`src/rtl/packet_seq_counter_if.sv`:
```
// Control/status bundle for packet_seq_counter: the controller (master) drives
// the buttons and the bit strobe, and the sequencer (slave) returns its indices and pulses.
interface packet_seq_counter_if #(
    parameter int PKT_BITS = 32,
    parameter int NUM_PKTS = 937
);
    localparam int BIT_W = $clog2(PKT_BITS);
    localparam int PKT_W = $clog2(NUM_PKTS);

    logic             rec_start;
    logic             play_start;
    logic             stop;
    logic             bit_en;
    logic             loop;
    logic [BIT_W-1:0] bit_idx;
    logic [PKT_W-1:0] pkt_idx;
    logic [1:0]       mode;
    logic             last_bit;
    logic             pkt_done;
    logic             frame_done;
    logic             busy;

    modport master (
        output rec_start, play_start, stop, bit_en, loop,
        input  bit_idx, pkt_idx, mode, last_bit, pkt_done, frame_done, busy
    );

    modport slave (
        input  rec_start, play_start, stop, bit_en, loop,
        output bit_idx, pkt_idx, mode, last_bit, pkt_done, frame_done, busy
    );
endinterface

```
`src/rtl/packet_seq_counter.sv`:
```
// Bit/packet/frame sequencer for audio record and playback, with prefetch skip on playback.
// Define LOOP_EN to make the loop input select between wrapping and stopping at frame end.
module packet_seq_counter #(
    parameter int PKT_BITS = 32,
    parameter int NUM_PKTS = 937,
    parameter int PRE_PKTS = 1
) (
    input  logic                clk,
    input  logic                reset,
    packet_seq_counter_if.slave bus
);
    localparam int BIT_W = $clog2(PKT_BITS);
    localparam int PKT_W = $clog2(NUM_PKTS);
    localparam int PRE_W = (PRE_PKTS > 1) ? $clog2(PRE_PKTS) : 1;

    localparam logic [BIT_W-1:0] BIT_LAST = BIT_W'(PKT_BITS - 1);
    localparam logic [PKT_W-1:0] PKT_LAST = PKT_W'(NUM_PKTS - 1);
    localparam logic [PRE_W-1:0] PRE_LAST = (PRE_PKTS > 0) ? PRE_W'(PRE_PKTS - 1) : '0;

    typedef enum logic [1:0] {
        IDLE = 2'b00,
        REC  = 2'b01,
        PRE  = 2'b10,
        PLAY = 2'b11
    } mode_e;

    localparam mode_e PLAY_ENTRY = (PRE_PKTS > 0) ? PRE : PLAY;

    mode_e            mode_q, mode_d;
    logic [BIT_W-1:0] bit_q, bit_d;
    logic [PKT_W-1:0] pkt_q, pkt_d;
    logic [PRE_W-1:0] pre_q, pre_d;
    logic             pkt_done_q, pkt_done_d;
    logic             frame_done_q, frame_done_d;

`ifndef LOOP_EN
    logic unused_loop;
    assign unused_loop = bus.loop;
`endif

    always_comb begin
        mode_d       = mode_q;
        bit_d        = bit_q;
        pkt_d        = pkt_q;
        pre_d        = pre_q;
        pkt_done_d   = 1'b0;
        frame_done_d = 1'b0;

        if (bus.rec_start) begin
            mode_d = REC;
            bit_d  = '0;
            pkt_d  = '0;
            pre_d  = '0;
        end else if (bus.play_start) begin
            mode_d = PLAY_ENTRY;
            bit_d  = '0;
            pkt_d  = '0;
            pre_d  = '0;
        end else if (bus.stop) begin
            mode_d = IDLE;
            bit_d  = '0;
            pkt_d  = '0;
            pre_d  = '0;
        end else if (mode_q != IDLE && bus.bit_en) begin
            if (bit_q != BIT_LAST) begin
                bit_d = bit_q + BIT_W'(1);
            end else begin
                bit_d = '0;
                if (mode_q == PRE) begin
                    // Prefetch packets are consumed without advancing the frame position.
                    if (pre_q == PRE_LAST) begin
                        mode_d = PLAY;
                        pre_d  = '0;
                    end else begin
                        pre_d = pre_q + PRE_W'(1);
                    end
                end else begin
                    pkt_done_d = 1'b1;
                    if (pkt_q != PKT_LAST) begin
                        pkt_d = pkt_q + PKT_W'(1);
                    end else begin
                        pkt_d        = '0;
                        frame_done_d = 1'b1;
`ifdef LOOP_EN
                        if (!bus.loop) mode_d = IDLE;
`endif
                    end
                end
            end
        end
    end

    always_ff @(posedge clk or posedge reset) begin
        if (reset) begin
            mode_q       <= IDLE;
            bit_q        <= '0;
            pkt_q        <= '0;
            pre_q        <= '0;
            pkt_done_q   <= 1'b0;
            frame_done_q <= 1'b0;
        end else begin
            mode_q       <= mode_d;
            bit_q        <= bit_d;
            pkt_q        <= pkt_d;
            pre_q        <= pre_d;
            pkt_done_q   <= pkt_done_d;
            frame_done_q <= frame_done_d;
        end
    end

    assign bus.bit_idx    = bit_q;
    assign bus.pkt_idx    = pkt_q;
    assign bus.mode       = mode_q;
    assign bus.last_bit   = (bit_q == BIT_LAST) && (mode_q != IDLE);
    assign bus.pkt_done   = pkt_done_q;
    assign bus.frame_done = frame_done_q;
    assign bus.busy       = (mode_q != IDLE);
endmodule
```
`src/flat_wrapper.sv`:
```
// flat-port wrapper written by rule: the top's interface ports become plain ports
module packet_seq_counter_flat 
#(
    parameter int PKT_BITS = 32,
    parameter int NUM_PKTS = 937,
    parameter int PRE_PKTS = 1
)
  (clk, reset, bus_rec_start, bus_play_start, bus_stop, bus_bit_en, bus_loop, bus_bit_idx, bus_pkt_idx, bus_mode, bus_last_bit, bus_pkt_done, bus_frame_done, bus_busy);
  packet_seq_counter_if #(.PKT_BITS(PKT_BITS), .NUM_PKTS(NUM_PKTS)) bus_i ();
  input  logic clk;
  input  logic reset;
  input wire logic [$bits(bus_i.rec_start)-1:0] bus_rec_start;
  input wire logic [$bits(bus_i.play_start)-1:0] bus_play_start;
  input wire logic [$bits(bus_i.stop)-1:0] bus_stop;
  input wire logic [$bits(bus_i.bit_en)-1:0] bus_bit_en;
  input wire logic [$bits(bus_i.loop)-1:0] bus_loop;
  output wire logic [$bits(bus_i.bit_idx)-1:0] bus_bit_idx;
  output wire logic [$bits(bus_i.pkt_idx)-1:0] bus_pkt_idx;
  output wire logic [$bits(bus_i.mode)-1:0] bus_mode;
  output wire logic [$bits(bus_i.last_bit)-1:0] bus_last_bit;
  output wire logic [$bits(bus_i.pkt_done)-1:0] bus_pkt_done;
  output wire logic [$bits(bus_i.frame_done)-1:0] bus_frame_done;
  output wire logic [$bits(bus_i.busy)-1:0] bus_busy;
  assign bus_i.rec_start = bus_rec_start;
  assign bus_i.play_start = bus_play_start;
  assign bus_i.stop = bus_stop;
  assign bus_i.bit_en = bus_bit_en;
  assign bus_i.loop = bus_loop;
  assign bus_bit_idx = bus_i.bit_idx;
  assign bus_pkt_idx = bus_i.pkt_idx;
  assign bus_mode = bus_i.mode;
  assign bus_last_bit = bus_i.last_bit;
  assign bus_pkt_done = bus_i.pkt_done;
  assign bus_frame_done = bus_i.frame_done;
  assign bus_busy = bus_i.busy;
  packet_seq_counter #(.PKT_BITS(PKT_BITS), .NUM_PKTS(NUM_PKTS), .PRE_PKTS(PRE_PKTS)) u_core (.clk(clk), .reset(reset), .bus(bus_i));
endmodule
```
`config.mk`:
```
export PLATFORM = asap7
export DESIGN_NAME = packet_seq_counter_flat
export DESIGN_NICKNAME = d
export VERILOG_FILES = /design/src/rtl/packet_seq_counter_if.sv /design/src/rtl/packet_seq_counter.sv /design/src/flat_wrapper.sv
export SDC_FILE = /design/constraint.sdc
export NUM_CORES = 1
export LEC_CHECK = 0
export ABC_AREA = 1
export BUFFER_PORTS_ARGS = -buffer_cell BUFx2_ASAP7_75t_R
export CORE_MARGIN = 1.2
export CORE_UTILIZATION = 60
export CORNER = TC
export CTS_BUF_LIST = BUFx8_ASAP7_75t_R
export CTS_CLUSTER_DIAMETER = 30
export DETAILED_ROUTE_END_ITERATION = 6
export PLACE_DENSITY = 0.87
export SYNTH_ARGS = -nofsm -noshare
export SYNTH_HDL_FRONTEND = slang
export SYNTH_SLANG_ARGS = --single-unit
export TNS_END_PERCENT = 30
```
`constraint.sdc`:
```
# times in ps, capacitances in fF
create_clock -name clk -period 720 [get_ports clk]
set_clock_uncertainty 5 [all_clocks]
set_input_delay 144 -clock clk [delete_from_list [all_inputs] [get_ports clk]]
set_output_delay 144 -clock clk [all_outputs]
set_load 10 [all_outputs]
```
==> results.txt, run 1 <==
WL final - 310 µm
Final Cycle Share - 0.522
CP max stage cell - DFFASRHQNx1
Min Hold Slack - 58.8 ps
global placer's final weighted congestion - 0.463
CP cell instances - NAND2x2 > AND4x1 > BUFx2
DR WL M4 - 31 µm
post-synthesis sequential area ratio - 0.405
Setup CP Type - reg -> out
Avg Vias per Cell - 5.62
cell total after placement - 213
Max FO, Critical Path - 4
RSZ-0062 raised after global routing - no
share of layout cells above drive strength 1 - 0.291
post-layout min period - 376 ps
pwr dens - 2370 nW/µm²
maximum achievable frequency - 2.66 GHz
Die Y - 7.84 µm
CTS tree - done
simple-gate share of the synthesized area - 0.298
Syn Inst Count - 133
TNS Setup - 0 ps
area leader, netlist - DFFASRHQNx1
DP Wirelength - 245 µm
most common cell after layout, fill and taps aside - INVx1
GRT Overall Usage - 0.0692
non-filler instance count after layout - 217
Largest stage delay, worst path - 80 ps
worst vdd ir - 2.05 mV
via count - 1219
htree depth - 1
Power, Total - 0.0519 mW
post-synth top area share - 0.405
cts bufs inserted - 3
Post-DP Area - 21.3 µm²
CTS root buf - BUFx8
Critical Path RT - 571 ps
GRT overflow - 0
Compound-Gate Fraction of Synth Area - 0.152
ant diodes - 0
fillers - 143
Rows - 19
M3 Routed Length - 157 µm
largest family of logic cells by synthesized area - simple AND/OR/NAND/NOR gates
HP Class - reg -> reg
mapped cell area - 17.8 µm²
Clock Latency Late Sink - 44 ps
Layout area overhead - 23.2%
first-pass GRT wire length - 536 µm
Starting Density - 0.642
# port buffers - 26
commonest cells after routing, fill and taps aside - 29 x INVx1, 26 x BUFx2, 19 x DFFASRHQNx1, 19 x TIEHIx1, 14 x NOR2x1
top cells by area, synth - DFFASRHQNx1 40%, INVx1 6.9%, NOR2x1 6.9%, NAND2x1 5.9%, OAI22x1 4.9%
wl on M2 - 107 µm
largest net degree at the start of global routing - 20
clk buf depth - 2
clk slew on worst S/H paths - 15 ps
Worst Path Arrival - 227 ps
drt wl/cell - 1.43 µm
final slew viol count - 0
postcts setup bufs - 0
post-cts resize count - 0
status - complete, no violations
die area - 61.5 µm²
Worst-Margin Slew - 158 ps
final setup fails - 0
startpoint types - flip-flop
synthesized area per cell - 0.134 µm²
Die Wd - 7.84 µm
1st-iter DRT viols - 17
ANT nets after route - 0
Nets - 187
Ys Warns - 1
XOR/XNOR Fraction of Synth Area - 0.0451
final hold viol count - 0
clk sink count - 19
DRC - 0
post-route cell area - 21.9 µm²
adder-cell area share of the yosys netlist - 0
Synth cell types - 26
DRT Pass-1 Iters - 3
Core Region - 27.7 µm²
max_cap viols - 0
crit end category - primary output
Ports - 28
vias in the first global route - 1225
post-synthesis register bit count - 19
Slew Limit Headroom - 0.506
hold buffer count at CTS - 0
leakage power total - 15.9 nW
[synthesized netlist by cell type]
cell type / count
NAND2x1: 12
NAND2x2: 3
BUFx3: 1
NOR2x1: 14
NOR2x2: 1
AOI21x1: 5
OA211x2: 1
OAI22x1: 6
DFFASRHQNx1: 19
AND3x1: 4
OR2x2: 1
INVx4: 1
INVx1: 28
TIEHIx1: 1
OAI21x1: 5
AND4x1: 3
INVx2: 3
AND2x2: 5
BUFx6f: 1
AO21x1: 4
OR3x1: 2
NAND3x1: 4
OA21x2: 2
XOR2x2: 5
NAND3x2: 1
NOR3x1: 1
[metrics by stage]
step | util | worst slack [ps]
finish | 0.791 | 344
global route | 0.791 | 337
CTS | 0.791 | 343
detailed placement | 0.771 | 355
global placement | 0.771 | 356
floorplan | - | 368
[where the power goes]
| part | internal [mW] | switching [mW] | leakage (nW) | total, mW |
|---|---|---|---|---|
| registers | 0.0182 | 0.000580 | 2.74 | 0.0187 |
| logic | 0.00205 | 0.00654 | 12.4 | 0.00860 |
| clock network | 0.0144 | 0.0101 | 0.742 | 0.0246 |
[layout make-up]
| cell class | count | area [µm²] | area share |
|---|---|---|---|
| Sequential cell | 19 | 7.20 | 0.329 |
| Multi-Input combinational cell | 79 | 8.82 | 0.403 |
| Clock inverter | 1 | 0.0437 | 0.00200 |
| Tie cell | 19 | 0.831 | 0.0379 |
| Timing Repair Buffer | 26 | 1.90 | 0.0865 |
| Clock buffer | 3 | 0.525 | 0.0240 |
| Inverter | 32 | 1.49 | 0.0679 |
| Tap cell | 38 | 1.11 | 0.0506 |
[logic make-up after synthesis]
logic type / count (synthesis)
simple gates: 51
compound gates: 23
flops: 19
buf+inv: 34
other cells: 1
xor+xnor: 5
[routing by layer]
metal,global-route usage,vias up,share of wire
M4,0.0262,18,0.10
M3,0.146,71,0.51
M7,0,-,0
M2,0.141,647,0.35
M1,-,483,-
M6,0,0,0
M5,0.0247,0,0.045
[final timing paths]
check | from | to | slack [ps] | depth (start not counted)
worst max register to register | u_core.bus.pkt_idx[0] | u_core.bus.pkt_idx[7] | 451 | 6
max in group asynchronous | reset | u_core.bus.mode[1] | 552 | 2
worst min-delay path | u_core.bus.bit_idx[0] | u_core.bus.bit_idx[0] | 59 | 1
worst min register to register | u_core.bus.bit_idx[0] | u_core.bus.bit_idx[0] | 59 | 1
worst max-delay path | u_core.bus.mode[0] | bus_last_bit | 344 | 3
min in group asynchronous | reset | u_core.bus.pkt_done | 131 | 2
[critical path: cells and delay by family, from the launching register on]
kind | cells | cell delay, ps
AND/OR/NAND/NOR | 2 | 63
flip-flops | 1 | 80
buffers and inverters | 1 | 38
[state kept, by name, summed over array words and instances (netlist names)]
name and cells:
u_core.bus.pkt_idx 10, u_core.bus.bit_idx 5, u_core.bus.mode 2, u_core.bus.frame_done 1, u_core.bus.pkt_done 1
Note: power is estimated with default switching activity, not from simulation.
==> run 2: changes to the inputs <==
--- a/config.mk
+++ b/config.mk
@@ -5,15 +5,15 @@
 export SDC_FILE = /design/constraint.sdc
 export NUM_CORES = 1
 export LEC_CHECK = 0
-export ABC_AREA = 1
+export ABC_AREA = 0
 export BUFFER_PORTS_ARGS = -buffer_cell BUFx2_ASAP7_75t_R
 export CORE_MARGIN = 1.2
-export CORE_UTILIZATION = 60
+export CORE_UTILIZATION = 51
 export CORNER = TC
 export CTS_BUF_LIST = BUFx8_ASAP7_75t_R
 export CTS_CLUSTER_DIAMETER = 30
 export DETAILED_ROUTE_END_ITERATION = 6
-export PLACE_DENSITY = 0.87
+export PLACE_DENSITY = 0.79
 export SYNTH_ARGS = -nofsm -noshare
 export SYNTH_HDL_FRONTEND = slang
 export SYNTH_SLANG_ARGS = --single-unit
==> constraint.sdc (replaced) <==
# times in ps, capacitances in fF
create_clock -name clk -period 335 [get_ports clk]
set_clock_uncertainty 5 [all_clocks]
set_input_delay 67 -clock clk [delete_from_list [all_inputs] [get_ports clk]]
set_output_delay 67 -clock clk [all_outputs]
set_load 10 [all_outputs]
==> run 2 against run 1 <==
Effect of this change:
- cell area shrank 0.27%
- synthesized area shrank 0.49%
- global-route usage shrank 0.43 points
- via count grew 12%
- non-clock buffer count grew 2
==> results.txt, run 2 <==
status - complete, no violations
clk sink count - 19
clk buf depth - 2
startpoint types - flip-flop
TNS Setup - 0 ps
CP max stage cell - DFFASRHQNx1
sw frac - 0.321
Worst-Margin Slew - 161 ps
Ys Warns - 1
Power, Total - 0.108 mW
Largest stage delay, worst path - 72 ps
Critical Path RT - 263 ps
htree depth - 1
hold buffer count at CTS - 0
Ports - 28
CTS root buf - BUFx8
ant diodes - 0
Core Region - 33.1 µm²
ANT nets after route - 0
clock power share - 0.518
non-filler instance count after layout - 216
GRT overflow - 0
share of layout cells above drive strength 1 - 0.287
Rows - 21
CTS tree - done
most common cell after layout, fill and taps aside - BUFx2
DRC - 0
first-pass GRT wire length - 585 µm
Syn Inst Count - 130
global placer's final weighted congestion - 0.474
die area - 68.7 µm²
worst vdd ir - 4.22 mV
DRT Pass-1 Iters - 2
cts bufs inserted - 3
Final Cycle Share - 0.926
crit end category - primary output
Avg Vias per Cell - 6.32
DR WL M4 - 36 µm
post-layout min period - 310 ps
WL final - 344 µm
post-synthesis register bit count - 19
maximum achievable frequency - 3.22 GHz
final setup fails - 0
pwr dens - 4950 nW/µm²
internal power - 0.0735 mW
post-route cell area - 21.9 µm²
Setup CP Type - reg -> out
Die Y - 8.29 µm
Die Wd - 8.29 µm
wl on M2 - 112 µm
Max FO, Critical Path - 4
Slew Limit Headroom - 0.498
M3 Routed Length - 179 µm
post-synth top area share - 0.407
Layout area overhead - 23.5%
Clock Latency Late Sink - 46 ps
top cells by area, synth - DFFASRHQNx1 41%, OR4x1 8.1%, INVx1 5.7%, OR3x1 5.4%, AOI211x1 4.9%
CP cell instances - OR5x1 > NOR2x1 > BUFx2
RSZ-0062 raised after global routing - no
final hold viol count - 0
post-synthesis sequential area ratio - 0.407
vias in the first global route - 1369
post-synthesis async set-or-reset flop share - 1.00
post-cts resize count - 0
1st-iter DRT viols - 30
via count - 1365
largest net degree at the start of global routing - 20
sequential cell fraction of total power - 0.363
most frequent cell after synthesis - INVx1
Synth cell types - 27
clk slew on worst S/H paths - 16 ps
leakage power total - 15.8 nW
cell total after placement - 212
Starting Density - 0.535
synth cell count leaders - 23 x INVx1, 19 x DFFASRHQNx1, 14 x OR4x1, 11 x OR3x1, 8 x AND2x2
synthesized area per cell - 0.136 µm²
max reg flops - 10
max_cap viols - 0
Min Hold Slack - 44.6 ps
HP Class - in -> reg
fillers - 188
mapped cell area - 17.7 µm²
Logic pwr share - 0.119
# port buffers - 26
Nets - 182
Most used DFF post-synth - DFFASRHQNx1
postcts setup bufs - 0
Post-DP Area - 21.2 µm²
GRT Overall Usage - 0.0649
area leader, netlist - DFFASRHQNx1
Worst Path Arrival - 238 ps
DP Wirelength - 265 µm
final slew viol count - 0
drt wl/cell - 1.59 µm
commonest cells after routing, fill and taps aside - 26 x BUFx2, 23 x INVx1, 19 x DFFASRHQNx1, 19 x TIEHIx1, 14 x OR4x1
Psw - 0.0347 mW
[run 2: changes by cell type after synthesis, moves of 4 or more]
| cell | delta |
|---|---|
| AOI211x1 | +5 |
| AOI21x1 | -5 |
| INVx1 | -5 |
| NAND2x1 | -7 |
| NOR2x1 | -8 |
| OAI22x1 | -6 |
| OR3x1 | +9 |
| OR4x1 | +14 |
| XNOR2x2 | +4 |
| XOR2x2 | -5 |
[run 2: final timing paths]
check	start	end	slack, ps	cells after the start
worst min-delay path	bus_rec_start	u_core.bus.mode[1]	45	3
min in group asynchronous	reset	u_core.bus.bit_idx[4]	53	2
max in group asynchronous	reset	u_core.bus.pkt_done	244	2
worst max register to register	u_core.bus.bit_idx[2]	u_core.bus.pkt_idx[4]	44	5
worst min register to register	u_core.bus.bit_idx[2]	u_core.bus.bit_idx[3]	75	2
worst max-delay path	u_core.bus.bit_idx[2]	bus_last_bit	25	3
[run 2: worst max-delay path: cells and delay by family (launching register included)]
kind | cells | cell delay, ps
and+or+nand+nor | 2 | 82
DFF | 1 | 72
buffers and inverters | 1 | 38
[run 2: logic make-up (layout without fill, tap and decap cells)]
family,after synthesis,after routing,share of synthesized area
DFF,19,19,0.407
and+or+nand+nor,58,58,0.329
xor gates and xnor gates,4,4,0.0362
other,1,19,0.00247
buffers and inverters,30,56,0.0906
AOI/OAI and AO/OA,18,18,0.135
[run 2: cell type report]
class / count / area [µm²] / area share
Tap cell: 42 / 1.22 / 0.0560
Tie cell: 19 / 0.831 / 0.0380
Sequential cell: 19 / 7.20 / 0.330
Timing Repair Buffer: 28 / 2.07 / 0.0947
Clock buffer: 3 / 0.525 / 0.0240
Multi-Input combinational cell: 80 / 8.85 / 0.405
Inverter: 24 / 1.06 / 0.0487
Clock inverter: 1 / 0.0875 / 0.00400
[run 2: per-layer routing]
layer / GRT usage / vias to the layer above / part of all wire
M7: 0 / - / 0
M6: 0 / 0 / 0
M2: 0.125 / 750 / 0.33
M5: 0.0245 / 0 / 0.047
M4: 0.0242 / 18 / 0.10
M1: - / 512 / -
M3: 0.142 / 85 / 0.52
[run 2: per-stage QoR]
stage | util | setup WS, ps
after floorplan | - | 57.4
after global placement | 0.642 | 46.9
after detailed placement | 0.642 | 43.7
after CTS | 0.661 | 25.2
after global routing | 0.661 | 18.7
final | 0.661 | 24.6
[run 2: power by group through the flow]
stage	logic (mW)	clock network [mW]	registers [mW]
after detailed placement	0.0129	0	0.0403
after global routing	0.0137	0.0586	0.0393
final	0.0129	0.0561	0.0393
after global placement	0.0127	0	0.0402
after floorplan	0.00983	0	0.0401
after CTS	0.0129	0.0564	0.0393
==> run 3: changes to the inputs <==
--- a/config.mk
+++ b/config.mk
@@ -6,7 +6,7 @@
 export NUM_CORES = 1
 export LEC_CHECK = 0
 export ABC_AREA = 0
-export BUFFER_PORTS_ARGS = -buffer_cell BUFx2_ASAP7_75t_R
+export BUFFER_PORTS_ARGS = -buffer_cell BUFx3_ASAP7_75t_R
 export CORE_MARGIN = 1.2
 export CORE_UTILIZATION = 51
 export CORNER = TC
==> run 3 against run 2 <==
Effect of this change:
- clock-buffer cell count unchanged
- non-clock buffer count down 2
- core utilization up 0.48 points
- via count down 5.2%
- die area unchanged
- cell count down 0.93%
- power down 3.1%
- global-route usage down 0.20 points
- critical endpoint unchanged
==> results.txt, run 3 (synthesis results as in run 2) <==
global placer's final weighted congestion - 0.464
hold buffer count at CTS - 0
CTS tree - done
ANT nets after route - 0
leakage power total - 16.8 nW
ant diodes - 0
Core Region - 33.1 µm²
Die Wd - 8.29 µm
Slew Limit Headroom - 0.498
cts bufs inserted - 3
max reg flops - 10
HP Class - in -> reg
setup ws final - 28.4 ps
Die Y - 8.29 µm
DP Wirelength - 265 µm
# port buffers - 26
status - complete, no violations
final setup fails - 0
GRT M2 Usage - 0.124
clk slew on worst S/H paths - 15 ps
CTS root buf - BUFx8
clk buf depth - 2
worst vdd ir - 4.80 mV
drt wl/cell - 1.58 µm
Layout area overhead - 24.4%
pre-CTS WS - 37.0 ps
most common cell after layout, fill and taps aside - BUFx3
max_cap viols - 0
largest net degree at the start of global routing - 20
htree depth - 1
Max FO, Critical Path - 4
post-layout min period - 307 ps
clk sink count - 19
grt M3 use - 0.137
Setup CP Type - reg -> out
commonest cells after routing, fill and taps aside - 26 x BUFx3, 24 x INVx1, 19 x DFFASRHQNx1, 19 x TIEHIx1, 14 x OR4x1
WL final - 339 µm
Ports - 28
Critical Path RT - 263 ps
Worst-Margin Slew - 161 ps
via count - 1294
GRT Overall Usage - 0.0629
Starting Density - 0.535
DRC - 0
crit end category - primary output
vias in the first global route - 1327
GRT overflow - 0
DRT Pass-1 Iters - 2
grt peak-use layer - M3
Avg Vias per Cell - 6.05
startpoint types - flip-flop
final slew viol count - 0
post-cts resize count - 0
share of layout cells above drive strength 1 - 0.273
first-pass GRT wire length - 570 µm
pwr dens - 4760 nW/µm²
M4 usage - 0.0218
die area - 68.7 µm²
Rows - 21
final hold viol count - 0
Nets - 180
maximum achievable frequency - 3.26 GHz
Worst Path Arrival - 235 ps
Clock Latency Late Sink - 44 ps
1st-iter DRT viols - 68
Final Cycle Share - 0.915
RSZ-0062 raised after global routing - no
TNS Setup - 0 ps
postcts setup bufs - 0
## run 3: cell types whose count changed in the layout (fill, tap and decap cells not counted), sizes merged
cell | before | now
BUF | 31 | 29
## run 3: path summary, 6_finish.rpt
| check | slack, ps | to | cells after the start | start |
|---|---|---|---|---|
| min in group asynchronous | 53 | u_core.bus.bit_idx[4] | 2 | reset |
| min | 42 | u_core.bus.mode[1] | 3 | bus_rec_start |
| max reg2reg | 41 | u_core.bus.pkt_idx[9] | 4 | u_core.bus.bit_idx[3] |
| min reg2reg | 73 | u_core.bus.pkt_idx[9] | 2 | u_core.bus.pkt_idx[9] |
| max in group asynchronous | 244 | u_core.bus.pkt_idx[4] | 2 | reset |
| max | 28 | bus_last_bit | 3 | u_core.bus.bit_idx[3] |
## run 3: metrics by stage
stage / hold WS (ps) / utilization / instances / total power [mW] / cell area [µm²]
floorplan: 69.8 / - / 148 / 0.0499 / 18.5
global placement: 73.2 / 0.649 / 210 / 0.0537 / 21.4
detailed placement: 73.7 / 0.649 / 210 / 0.0538 / 21.4
CTS: 42.5 / 0.666 / 214 / 0.106 / 22.0
global route: 43.4 / 0.666 / 214 / 0.108 / 22.0
finish: 42.4 / 0.666 / 214 / 0.105 / 22.0
## run 3: cell type report
cell class / count / area [µm²]
well taps: 42 / 1.22
multi-input cells: 80 / 8.85
tie cells: 19 / 0.831
clock inverters: 1 / 0.0437
clock buffers: 3 / 0.525
flip-flops and latches: 19 / 7.20
inverters: 24 / 1.06
repair buffers: 26 / 2.27
fillers: 189 / 11.1
## run 3: worst max-delay path, stage by stage, from the launching register on
cell and delay (ps):
DFFASRHQNx1 74, OR5x1 66, NOR2x1 17, BUFx3 31
## run 3: power by group
| group | internal, mW | switching [mW] | total, mW |
|---|---|---|---|
| registers | 0.0385 | 0.000881 | 0.0393 |
| clock network | 0.0310 | 0.0209 | 0.0519 |
| logic | 0.00385 | 0.00973 | 0.0136 |
## run 3: layer usage
layer,wire (µm),part of all wire
M2,110,0.32
M5,17,0.050
M7,0,0
M6,0,0
M3,179,0.53
M4,32,0.094
